[src/rtl/seg7_pkg.sv]
// seg7_pkg: shared widths, special display codes and the hex glyph table
// for the seven-segment scan driver (segment order seg[6]=A .. seg[0]=G).
`default_nettype none

package seg7_pkg;

  localparam int CODE_W     = 5;
  localparam int SEG_W      = 7;
  localparam int CODE_BLANK = 16;
  localparam int CODE_DASH  = 17;

  typedef logic [CODE_W-1:0] code_t;
  typedef logic [SEG_W-1:0]  seg_t;

  localparam seg_t SEG_OFF  = 7'b0000000;
  localparam seg_t SEG_DASH = 7'b0000001;

  localparam seg_t GLYPH_TABLE [16] = '{
    7'b1111110, 7'b0110000, 7'b1101101, 7'b1111001,
    7'b0110011, 7'b1011011, 7'b1011111, 7'b1110000,
    7'b1111111, 7'b1111011, 7'b1110111, 7'b0011111,
    7'b1001110, 7'b0111101, 7'b1001111, 7'b1000111
  };

endpackage

`default_nettype wire

[src/rtl/seg7_decode.sv]
// seg7_decode: combinational 5-bit display code to active-high segment pattern.
`default_nettype none

module seg7_decode
  import seg7_pkg::*;
(
  input  logic [CODE_W-1:0] code_i,
  output logic [SEG_W-1:0]  seg_o
);

  always_comb begin
    seg_o = SEG_OFF;
    if (!code_i[CODE_W-1]) begin
      seg_o = GLYPH_TABLE[code_i[3:0]];
    end else if (code_i == code_t'(CODE_DASH)) begin
      seg_o = SEG_DASH;
    end
  end

endmodule

`default_nettype wire

[src/rtl/seg7_scan_driver.sv]
// seg7_scan_driver: multiplexed N-digit 7-seg scanner with tear-free staged loads.
// Optional blink support compiled in with macro SEG7_SCAN_BLINK_EN.
`default_nettype none

module seg7_scan_driver
  import seg7_pkg::*;
#(
  parameter int N_DIGITS = 4,
  parameter int DIV      = 50000
`ifdef SEG7_SCAN_BLINK_EN
  , parameter int BLINK_FRAMES = 64
`endif
) (
  input  logic                       clk,
  input  logic                       rst_n,
  input  logic [CODE_W*N_DIGITS-1:0] codes,
  input  logic                       load_valid,
  output logic                       load_ready,
  input  logic                       enable,
`ifdef SEG7_SCAN_BLINK_EN
  input  logic [N_DIGITS-1:0]        blink_mask,
`endif
  output logic [N_DIGITS-1:0]        an,
  output logic [SEG_W-1:0]           seg,
  output logic                       frame_start
);

  localparam int CNT_W = (DIV > 1) ? $clog2(DIV) : 1;
  localparam int IDX_W = (N_DIGITS > 1) ? $clog2(N_DIGITS) : 1;
  localparam int BUS_W = CODE_W * N_DIGITS;
  localparam logic [BUS_W-1:0] BLANK_ALL = {N_DIGITS{code_t'(CODE_BLANK)}};

  logic [CNT_W-1:0]    cnt_q, cnt_d;
  logic [IDX_W-1:0]    idx_q, idx_d;
  logic                pending_q, pending_d;
  logic                ready_q, ready_d;
  logic [BUS_W-1:0]    stage_q, stage_d;
  logic [BUS_W-1:0]    disp_q, disp_d;
  logic [N_DIGITS-1:0] an_q, an_d;
  logic [SEG_W-1:0]    seg_q, seg_d;
  logic                fs_q, fs_d;

  logic                tick, wrap, accept;
  logic [N_DIGITS-1:0] an_sel;
  logic [CODE_W-1:0]   cur_code;
  logic [SEG_W-1:0]    cur_seg;
  logic                lit;

  seg7_decode u_decode (
    .code_i (cur_code),
    .seg_o  (cur_seg)
  );

`ifdef SEG7_SCAN_BLINK_EN
  localparam int FC_W = (BLINK_FRAMES > 1) ? $clog2(BLINK_FRAMES) : 1;
  logic [FC_W-1:0] fcnt_q, fcnt_d;
  logic            phase_off_q, phase_off_d;

  always_comb begin
    fcnt_d      = fcnt_q;
    phase_off_d = phase_off_q;
    if (wrap) begin
      if (fcnt_q == FC_W'(BLINK_FRAMES - 1)) begin
        fcnt_d      = '0;
        phase_off_d = !phase_off_q;
      end else begin
        fcnt_d = fcnt_q + FC_W'(1);
      end
    end
    lit = enable && !(phase_off_q && |(an_sel & blink_mask));
  end

  always_ff @(posedge clk) begin
    if (!rst_n) begin
      fcnt_q      <= '0;
      phase_off_q <= 1'b0;
    end else begin
      fcnt_q      <= fcnt_d;
      phase_off_q <= phase_off_d;
    end
  end
`else
  assign lit = enable;
`endif

  always_comb begin
    tick   = (cnt_q == CNT_W'(DIV - 1));
    wrap   = tick && (idx_q == IDX_W'(N_DIGITS - 1));
    accept = load_valid && ready_q;

    cnt_d = tick ? '0 : cnt_q + CNT_W'(1);
    idx_d = idx_q;
    if (tick) begin
      idx_d = wrap ? '0 : idx_q + IDX_W'(1);
    end

    // Display only ever changes on the frame wrap, so a frame never mixes old and new codes.
    disp_d    = disp_q;
    stage_d   = stage_q;
    pending_d = pending_q;
    if (wrap && pending_q) begin
      disp_d    = stage_q;
      pending_d = 1'b0;
    end
    if (accept) begin
      stage_d   = codes;
      pending_d = 1'b1;
    end
    ready_d = !pending_d;

    cur_code = disp_q[CODE_W-1:0];
    for (int i = 0; i < N_DIGITS; i++) begin
      an_sel[i] = (idx_q == IDX_W'(i));
      if (an_sel[i]) begin
        cur_code = disp_q[CODE_W*i +: CODE_W];
      end
    end

    an_d  = enable ? ~an_sel : '1;
    seg_d = lit ? cur_seg : SEG_OFF;
    fs_d  = wrap;
  end

  always_ff @(posedge clk) begin
    if (!rst_n) begin
      cnt_q     <= '0;
      idx_q     <= '0;
      pending_q <= 1'b0;
      ready_q   <= 1'b0;
      stage_q   <= BLANK_ALL;
      disp_q    <= BLANK_ALL;
      an_q      <= '1;
      seg_q     <= SEG_OFF;
      fs_q      <= 1'b0;
    end else begin
      cnt_q     <= cnt_d;
      idx_q     <= idx_d;
      pending_q <= pending_d;
      ready_q   <= ready_d;
      stage_q   <= stage_d;
      disp_q    <= disp_d;
      an_q      <= an_d;
      seg_q     <= seg_d;
      fs_q      <= fs_d;
    end
  end

  assign an          = an_q;
  assign seg         = seg_q;
  assign frame_start = fs_q;
  assign load_ready  = ready_q;

endmodule

`default_nettype wire
[config.mk]
export PLATFORM = ihp-sg13g2
export DESIGN_NAME = seg7_scan_driver
export DESIGN_NICKNAME = d
export VERILOG_FILES = /design/src/rtl/seg7_pkg.sv /design/src/rtl/seg7_decode.sv /design/src/rtl/seg7_scan_driver.sv
export SDC_FILE = /design/constraint.sdc
export NUM_CORES = 1
export LEC_CHECK = 0
export ABC_CLOCK_PERIOD_IN_PS = 2900
export BUFFER_PORTS_ARGS = -buffer_cell sg13g2_buf_2
export CAP_MARGIN = 0
export CORE_MARGIN = 20
export CORE_UTILIZATION = 30
export CTS_CLUSTER_DIAMETER = 80
export DETAILED_ROUTE_END_ITERATION = 8
export HOLD_SLACK_MARGIN = 0.02
export PLACE_DENSITY = 0.5
export REMOVE_ABC_BUFFERS = 1
export SETUP_SLACK_MARGIN = 0.4
export SLEW_MARGIN = 40
export SYNTH_ARGS = -nofsm -noshare
export SYNTH_HDL_FRONTEND = slang
export SYNTH_SLANG_ARGS = --single-unit
[constraint.sdc]
create_clock -name clk -period 2.9 [get_ports clk]
set_input_delay 0.58 -clock clk [delete_from_list [all_inputs] [get_ports clk]]
set_output_delay 0.58 -clock clk [all_outputs]
set_load 0.05 [all_outputs]
* Word-level counts from Yosys, hierarchy flattened
Memories as Yosys holds them, arrays and structs flattened. Index checks and enable logic that the tools add are counted.
Storage, ports and cells: bits in latches 0, RAM bits 0, output and inout bits 13, word-level logic and storage cells 38, register bits 72, bits in read-only memories 112, memories kept 1
Cells by class: eq/ne operators 5, shift-type cells 0, multiply operators 0, add/subtract/negate cells 2, divide/modulo/power cells 0, bitwise operators 3, reduce and logical (&&, ||, !) cells 7, order comparisons 1, multiplexer cells 10
Memory list:
- (name not given) | words 16, width 7, rd ports 1, clocked after Yosys merged registers in 0, wr ports 0, RTL line seg7_decode.sv:14 | seg_o = GLYPH_TABLE[code_i[3:0]];
Operators by type and width (count):
- $mux W7 | 3
- $add A16 B1 Y16 const B | 1
- $eq A16 B16 Y1 const B | 1
- $mux W5 | 3
- $eq A5 B5 Y1 const B | 1
- $ge A5 B5 Y1 const B | 1
- $not A4 Y5 | 1
- $eq A2 B2 Y1 const B | 2
- $not A4 Y4 | 1
- $logic_and A1 B1 Y1 | 3
- $mux W1 | 3
- $add A2 B1 Y2 const B | 1
- $eq A2 B1 Y1 const B | 1
- $logic_not A2 Y1 | 1
- $mux W2 | 1
- $reduce_and A2 Y1 | 1
- $reduce_or A2 Y1 | 1
- $logic_not A1 Y1 | 1
- $not A1 Y1 | 1

* Longest topological paths before layout
Gate-level depths: netlist of the first run.
depth in word-level cells 9, mapped depth 8

* Modules after synthesis
A second synthesis of the first run with hierarchy kept.
Unflattened totals: cell total of the unflattened synthesis 355, area total of the unflattened synthesis 6513.7 sq um
Modules (own cells, without submodules):
- seg7_scan_driver | sequential area each 3527.2 sq um, times used 1, area an instance 6063.7 sq um, cells an instance 315
- seg7_decode | sequential area each 0.0 sq um, times used 1, area an instance 450.0 sq um, cells an instance 40

* Least setup slack after synthesis of the first run
OpenSTA, ideal clock, no wires.
kind register to register, start reg cnt_q[0], end reg disp_q[19], path slack 1.701 ns, cell stages (with the launch flop) 9, data required time 2.769 ns, library setup time 0.131 ns, clock period less this slack 1.199 ns, path buffers 3, data arrival time 1.069 ns, cells stage by stage dfrbpq_1 nand4_1 buf_4 nor4_2 and4_1 buf_8 buf_8 nand2b_1 nand3_1
Between the ends: word-level cells in the longest chain between the ends 3
RTL lines:
- from (decl) | RTL line seg7_scan_driver.sv:33 | logic [CNT_W-1:0] cnt_q, cnt_d;
- from (signal assigned) | RTL line seg7_scan_driver.sv:136 | cnt_q <= cnt_d;
- $eq A16 B16 Y1 | RTL line seg7_scan_driver.sv:87 | tick = (cnt_q == CNT_W'(DIV - 1));
- $logic_and A1 B1 Y1 | RTL line seg7_scan_driver.sv:88 | wrap = tick && (idx_q == IDX_W'(N_DIGITS - 1));
- $logic_and A1 B1 Y1 | RTL line seg7_scan_driver.sv:101 | if (wrap && pending_q) begin
- to (signal assigned) | RTL line seg7_scan_driver.sv:141 | disp_q <= disp_d;
- to (decl) | RTL line seg7_scan_driver.sv:38 | logic [BUS_W-1:0] disp_q, disp_d;
No other way between the ends. A chain may end at the register's enable or synchronous reset.

* Worst setup path after layout of the first run
start reg cnt_q[0], end reg disp_q[1]
The elaborated chain is that of the path after synthesis.

==> impl_results.md, run 1 <==
- Worst-skew pair later-pin latency: 0.29 ns
- Multi-input gate area: 2300 µm²
- CTS tree: done
- DP HPWL: 7410 µm
- Clock Path Buffers: 2
- RSZ-0062 raised after global routing: false
- Worst slew pin tran: 0.475 ns
- Worst slack, placed: 0.938 ns
- Post-CTS Setup Bufs: 0
- GPL Wtd Cong: 0.486
- FF/Latch Area: 3530 µm²
- Remaining DRCs: 0
- Most frequent cell after synthesis: nand2_1
- Initial Util: 30.8%
- Pin count of the biggest net entering global routing: 17
- Nets: 494
- Pint: 2.20 mW
- Final setup fails: 0
- Fillers: 1,274
- Routed WL per cell: 20.5 µm
- Antenna-violating nets left: 0
- Combinational share of power: 2.3%
- Num CTS Buffers: 17
- Worst Setup Start Kind: flip-flop
- Max-fanout violation count: 1
- DR WL Metal4: 21 µm
- Final period util: 67.6%
- Mean Syn Cell Area: 17.9 µm²
- Hold Violations, Final: 0
- Ranking of synthesized cells by area: dfrbpq_1 (58%), nand2_1 (9.5%), a21oi_1 (5.3%)
- Top cells by count, synth: nand2_1 (80), dfrbpq_1 (72), a21oi_1 (36)
- Clock network power share: 45.3%
- Via-per-instance ratio: 5.17
- Class of the worst hold path: flip-flop to flip-flop
- Core box area: 19,900 µm²
- Initial antenna violation count: 0
- Netlist Area Pre-Place: 6130 µm²
- Share of the synthesized area in the top cell type: 57.5%
- Status: complete, but fails checks
- H-tree depth: 4
- Setup TNS: 0 ns
- Crit end category: flip-flop
- Die Area: 33,500 µm²
- Min cycle time layout: 1.96 ns
- Clock sink count: 72
- MaxCap Viol Count: 0
- Die Wd: 183 µm
- GRT overflow: 0
- Netlist cell types: 27
- I/O pin total: 37
- Routed WL: 9760 µm
- Clk_skew: 0.00466 ns
- Final instance area: 7680 µm²
- LEAKAGE: 797 nW
- Rel. slew slack: 81.0%
- Reg2Reg Setup Slack: 0.94 ns
- Cells after synthesis: 342
- VDD IR max: 2.67 mV
- FMAX: 0.510 GHz
- Power density over the cells: 337 nW/µm²
- Failing checks: max-fanout violations
- Std-Cell Rows: 37
- Clock transition at path regs: 0.03 ns
- Pre-antenna DRT Iters: 4
- Inserted Diodes: 0
- Post-cts resize count: 0
- Die H: 183 µm
- Power, Total: 2.59 mW
- Wire length on Metal3: 4440 µm
- Sequential share of power: 52.3%
- Seq cells post-synth: 72
- Buffers on Ports: 36
- Root buffer cell: buf_8
- Setup CP Type: flip-flop to flip-flop
- GRT Overall Usage: 4.28%
- Fin util: 38.5%
- Vias in the first global route: 2,689
- Crit path required time: 3.07 ns
- Arr. time, crit path: 2.13 ns
- Post-synth top area cell: dfrbpq_1
- Slew Viols, Final: 0
- Area growth syn-to-layout: 25.3%
- # hold bufs at CTS: 0
- Register area share after synthesis: 57.5%
- Placed cell areas: 6890 µm²
- First-pass GRT wire length: 16,300 µm
- Vias: 2,463
- Tapcell count: 0
- Yosys warning total: 1
- DR iter-0 viols: 74
- Main flop type after synthesis: dfrbpq_1
- Net switching power: 389 µW
- Worst-path fanout max: 8
- Metal2 WL: 5300 µm
- Fin worst setup slack: 0.940 ns
- Share of post-route cells with drive strength above 1: 11.8%
- Switching part of the total: 15.0%
## per-stage QoR
step	hold WS, ns	std cells
after floorplan	0.273	390
after global placement	0.279	451
after detailed placement	0.284	451
after CTS	0.292	476
after global routing	0.313	476
final	0.289	476
## power groups by stage
| stage | Clock (mW) | Combinational [mW] | Sequential, mW |
|---|---|---|---|
| floorplan | 0 | 0.0309 | 1.37 |
| global placement | 0 | 0.0602 | 1.37 |
| detailed placement | 0 | 0.0609 | 1.37 |
| CTS | 1.20 | 0.0612 | 1.36 |
| global route | 1.24 | 0.0709 | 1.36 |
| finish | 1.17 | 0.0604 | 1.36 |
## metal layers
metal   GRT usage, %  vias up  part of all wire [%]
Metal5             0        -                     0
Metal4             0        0                  0.22
Metal3          6.94        8                    46
Metal2          10.6     1079                    54
Metal1             -     1376                     -
## worst max-delay path, cell delays in order (launching register included)
cell and delay [ns]:
dfrbpq_1 0.22, nand4_1 0.43, nor4_2 0.29, and4_1 0.28
buf_1 0.15, buf_1 0.14, buf_1 0.17, nand2b_1 0.11
a21oi_1 0.05
## state kept, by name (all words and copies together), names as in the netlist
signal,cells
disp_q,20
cnt_q,16
seg,7
pending_q,1
stage_q,20
frame_start,1
idx_q,2
an,4
load_ready,1
## layout make-up
type                       instances  share of cell area (%)
multi-input combinational        239                    29.9
timing repair buffer              61                    6.61
tie                               72                    6.80
sequential                        72                    45.9
clock buffer                      17                    9.75
clock inverter                     8                   0.567
inverter                           7                   0.496
## worst paths after layout
path / startpoint / endpoint / cells past startpoint
setup / recovery: cnt_q[0] / disp_q[1] / 8
hold reg to reg: stage_q[1] / disp_q[1] / 2
setup reg to reg: cnt_q[0] / disp_q[1] / 8
hold / removal: stage_q[1] / disp_q[1] / 2
## cells in the final DEF, fill, tap and decap left out
master / netlist / final
or3_1: 1 / 1
xnor2_1: 8 / 8
nand3_1: 14 / 14
nor3_1: 8 / 8
a21oi_1: 36 / 36
a221oi_1: 2 / 2
nor2_1: 28 / 28
and4_1: 1 / 1
nand2_1: 80 / 80
and3_1: 1 / 1
nor4_2: 3 / 3
xor2_1: 10 / 10
or2_1: 3 / 3
dfrbpq_1: 72 / 72
nor4_1: 1 / 1
tiehi: 1 / 72
nand4_1: 4 / 4
inv_1: 7 / 15
buf_16: 0 / 16
buf_8: 5 / 1
o21ai_1: 5 / 5
mux4_1: 5 / 5
buf_1: 12 / 25
and2_1: 4 / 4
mux2_1: 1 / 1
buf_2: 5 / 36
nand2b_1: 24 / 24
## cell families after synthesis
group	after synthesis	synth area share, %
compound gates	43	6.54
xor+xnor	18	4.26
mux	6	3.40
buf+inv	30	4.94
other cells	1	0.118
flops	72	57.5
simple gates	172	23.2
Power figures use the tool's default switching activity.
==> inputs of run 2 (changes only) <==
- ABC_AREA: default -> 1
- ABC_CLOCK_PERIOD_IN_PS: 2900 -> 1600
- PLACE_DENSITY: 0.5 -> 0.52
- clock period: 2.9 -> 1.6 ns (I/O delays scaled with it)
==> run 2 against run 1 <==
Against the previous run:
- the flow still finishes with violations (max-fanout violations)
- synthesized cell count rose by 4.7%
- first-iteration DRC count rose by 51%
- register-to-register slack got worse by 0.70 ns
- global-route usage rose by 0.58 points
- critical endpoint is now seg[0]
- largest power group unchanged
==> impl_results.md, run 2 <==
- Status: complete, but fails checks
- Failing checks: max-fanout violations
- GPL Wtd Cong: 0.488
- # hold bufs at CTS: 0
- Worst slack, placed: 0.104 ns
- R2R depth: 11
- Top cells by count, synth: dfrbpq_1 (72), inv_1 (56), a21oi_1 (47), o21ai_1 (47), nor2_1 (32)
- H-tree depth: 4
- Rel. slew slack: 85.4%
- Fillers: 1,162
- First-pass GRT wire length: 17,700 µm
- Min cycle time layout: 1.36 ns
- DP HPWL: 7500 µm
- Pre-antenna DRT Iters: 4
- I/O pin total: 37
- Std-Cell Rows: 36
- Remaining DRCs: 0
- Biggest regs: disp_q (20), stage_q (20), cnt_q (16)
- Num CTS Buffers: 17
- Dpl cells: 480
- GRT Overall Usage: 4.86%
- DR WL Metal4: 385 µm
- Vias in the first global route: 2,958
- DR iter-0 viols: 112
- Die H: 180 µm
- Mean Syn Cell Area: 16.4 µm²
- Pin count of the biggest net entering global routing: 17
- Commonest non-fill, non-tap cell in the layout: tiehi
- Nets: 589
- GRT overflow: 0
- Initial antenna violation count: 0
- Reg2Reg Setup Slack: 0.24 ns
- Crit end category: flip-flop
- Worst slew pin tran: 0.365 ns
- Routed WL: 11,500 µm
- Setup crit end: seg[0]
- Worst Setup Start Kind: flip-flop
- Inserted Diodes: 0
- MaxCap Viol Count: 0
- Non-filler cells, final: 571
- Die Wd: 180 µm
- Clock transition at path regs: 0.03 ns
- Netlist Area Pre-Place: 5870 µm²
- Tapcell count: 0
- Max-fanout violation count: 1
- Most frequent cell after synthesis: dfrbpq_1
- Wire length on Metal3: 4730 µm
- Share of the synthesized area in the top cell type: 60.1%
- Antenna-violating nets left: 0
- Yosys warning total: 1
- Clock sink count: 72
- Die Area: 32,400 µm²
- Crit path required time: 1.77 ns
- Arr. time, crit path: 1.52 ns
- CTS tree: done
- Netlist cell types: 23
- RSZ-0062 raised after global routing: true
- Setup crit start: idx_q[1]
- Seq cells post-synth: 72
- R2R Path End: seg[0]
- Hold Violations, Final: 0
- Metal2 WL: 6340 µm
- Buffers on Ports: 36
- Final period util: 84.7%
- Vias: 2,823
- Via-per-instance ratio: 4.94
- Ranking of synthesized cells by area: dfrbpq_1 (60%), a21oi_1 (7.3%), o21ai_1 (7.3%)
- Clk_skew: 0.00542 ns
- Final setup fails: 0
- Root buffer cell: buf_8
- LEAKAGE: 697 nW
- Routed WL per cell: 20.1 µm
- Clock Path Buffers: 2
- FMAX: 0.738 GHz
- Slew Viols, Final: 0
- Post-synth top area cell: dfrbpq_1
- Most frequent cells in the layout: tiehi (72), buf_1 (69), dfrbpq_1 (56)
- Share of post-route cells with drive strength above 1: 28.2%
- Register area share after synthesis: 60.1%
- Main flop type after synthesis: dfrbpq_1
- VDD IR max: 7.17 mV
- Worst-skew pair later-pin latency: 0.29 ns
- Setup CP Type: flip-flop to flip-flop
- Class of the worst hold path: input pin to flip-flop
- Power density over the cells: 544 nW/µm²
- Core box area: 19,000 µm²
- Cells after synthesis: 358
- Fin worst setup slack: 0.244 ns
- Initial Util: 30.9%
- Area growth syn-to-layout: 48.0%
- Worst-path fanout max: 7
- Reg-to-Reg Start: idx_q[1]
## run 2: cell families (layout without fill, tap and decap cells)
logic type / Yosys count / in the layout / synth area share, %
flip-flops: 72 / 72 / 60.1
AO/OA/AOI/OAI: 104 / 104 / 16.7
AND/OR/NAND/NOR: 108 / 108 / 15.7
other: 1 / 72 / 0.124
buffers and inverters: 73 / 215 / 7.41
## run 2: what timing repair did
action	in CTS	in global routing
pin swaps	24	30
endpoints found under the setup margin	40	45
setup buffers	46	20
resized for setup	59	47
## run 2: stage by stage
stage | cell area [µm²] | total power [mW] | setup TNS (ns) | hold slack (ns) | util (%)
6_report | 8690 | 4.73 | 0 | 0.204 | 45.7
5_1_grt | 8690 | 4.87 | 0 | 0.200 | 45.7
4_1_cts | 8340 | 4.77 | 0 | 0.194 | 43.9
3_5_place_dp | 6880 | 2.61 | 0 | 0.277 | 36.2
3_3_place_gp | 6880 | 2.61 | 0 | 0.271 | 36.2
2_1_floorplan | 6260 | 2.55 | -5.95 | 0.259 | -
## run 2: layout make-up
| class | count | area, µm² | area share (%) |
|---|---|---|---|
| inverter | 56 | 330 | 3.80 |
| clock inverter | 8 | 43.5 | 0.501 |
| sequential | 72 | 3560 | 40.9 |
| multi-input combinational | 212 | 2130 | 24.5 |
| timing repair buffer | 134 | 1360 | 15.6 |
| clock buffer | 17 | 749 | 8.62 |
| tie | 72 | 523 | 6.01 |
## run 2: worst min path at each step
stage | endpoint | cells past startpoint | start | slack, ns
final | stage_q[14] | 3 | codes[14] | 0.20
after CTS | stage_q[14] | 3 | codes[14] | 0.19
after global routing | stage_q[19] | 3 | codes[19] | 0.20
after floorplan | cnt_q[0] | 1 | cnt_q[0] | 0.26
after detailed placement | cnt_q[0] | 1 | cnt_q[0] | 0.28
after global placement | cnt_q[0] | 1 | cnt_q[0] | 0.27
## run 2: per-layer routing
metal,share of wire (%),global-route usage (%),vias up
Metal5,0,0,-
Metal4,3.4,0.184,0
Metal3,41,7.75,47
Metal2,55,12.0,1176
Metal1,-,-,1600
## run 2: report_power, final
group / internal (mW) / switching (mW) / total [mW]
clock: 1.51 / 0.619 / 2.13
combinational: 0.0480 / 0.0888 / 0.137
sequential: 2.46 / 0.00953 / 2.47
## run 2: critical path, stage by stage, from the launching register on
cell      delay [ns]
dfrbpq_2        0.21
inv_2           0.04
nor2_2          0.14
nor2_2          0.11
nand2_1         0.05
nand2_1         0.06
o21ai_1         0.11
inv_1           0.12
buf_1           0.10
nor2_2          0.10
nand3_1         0.13
a21oi_2         0.08
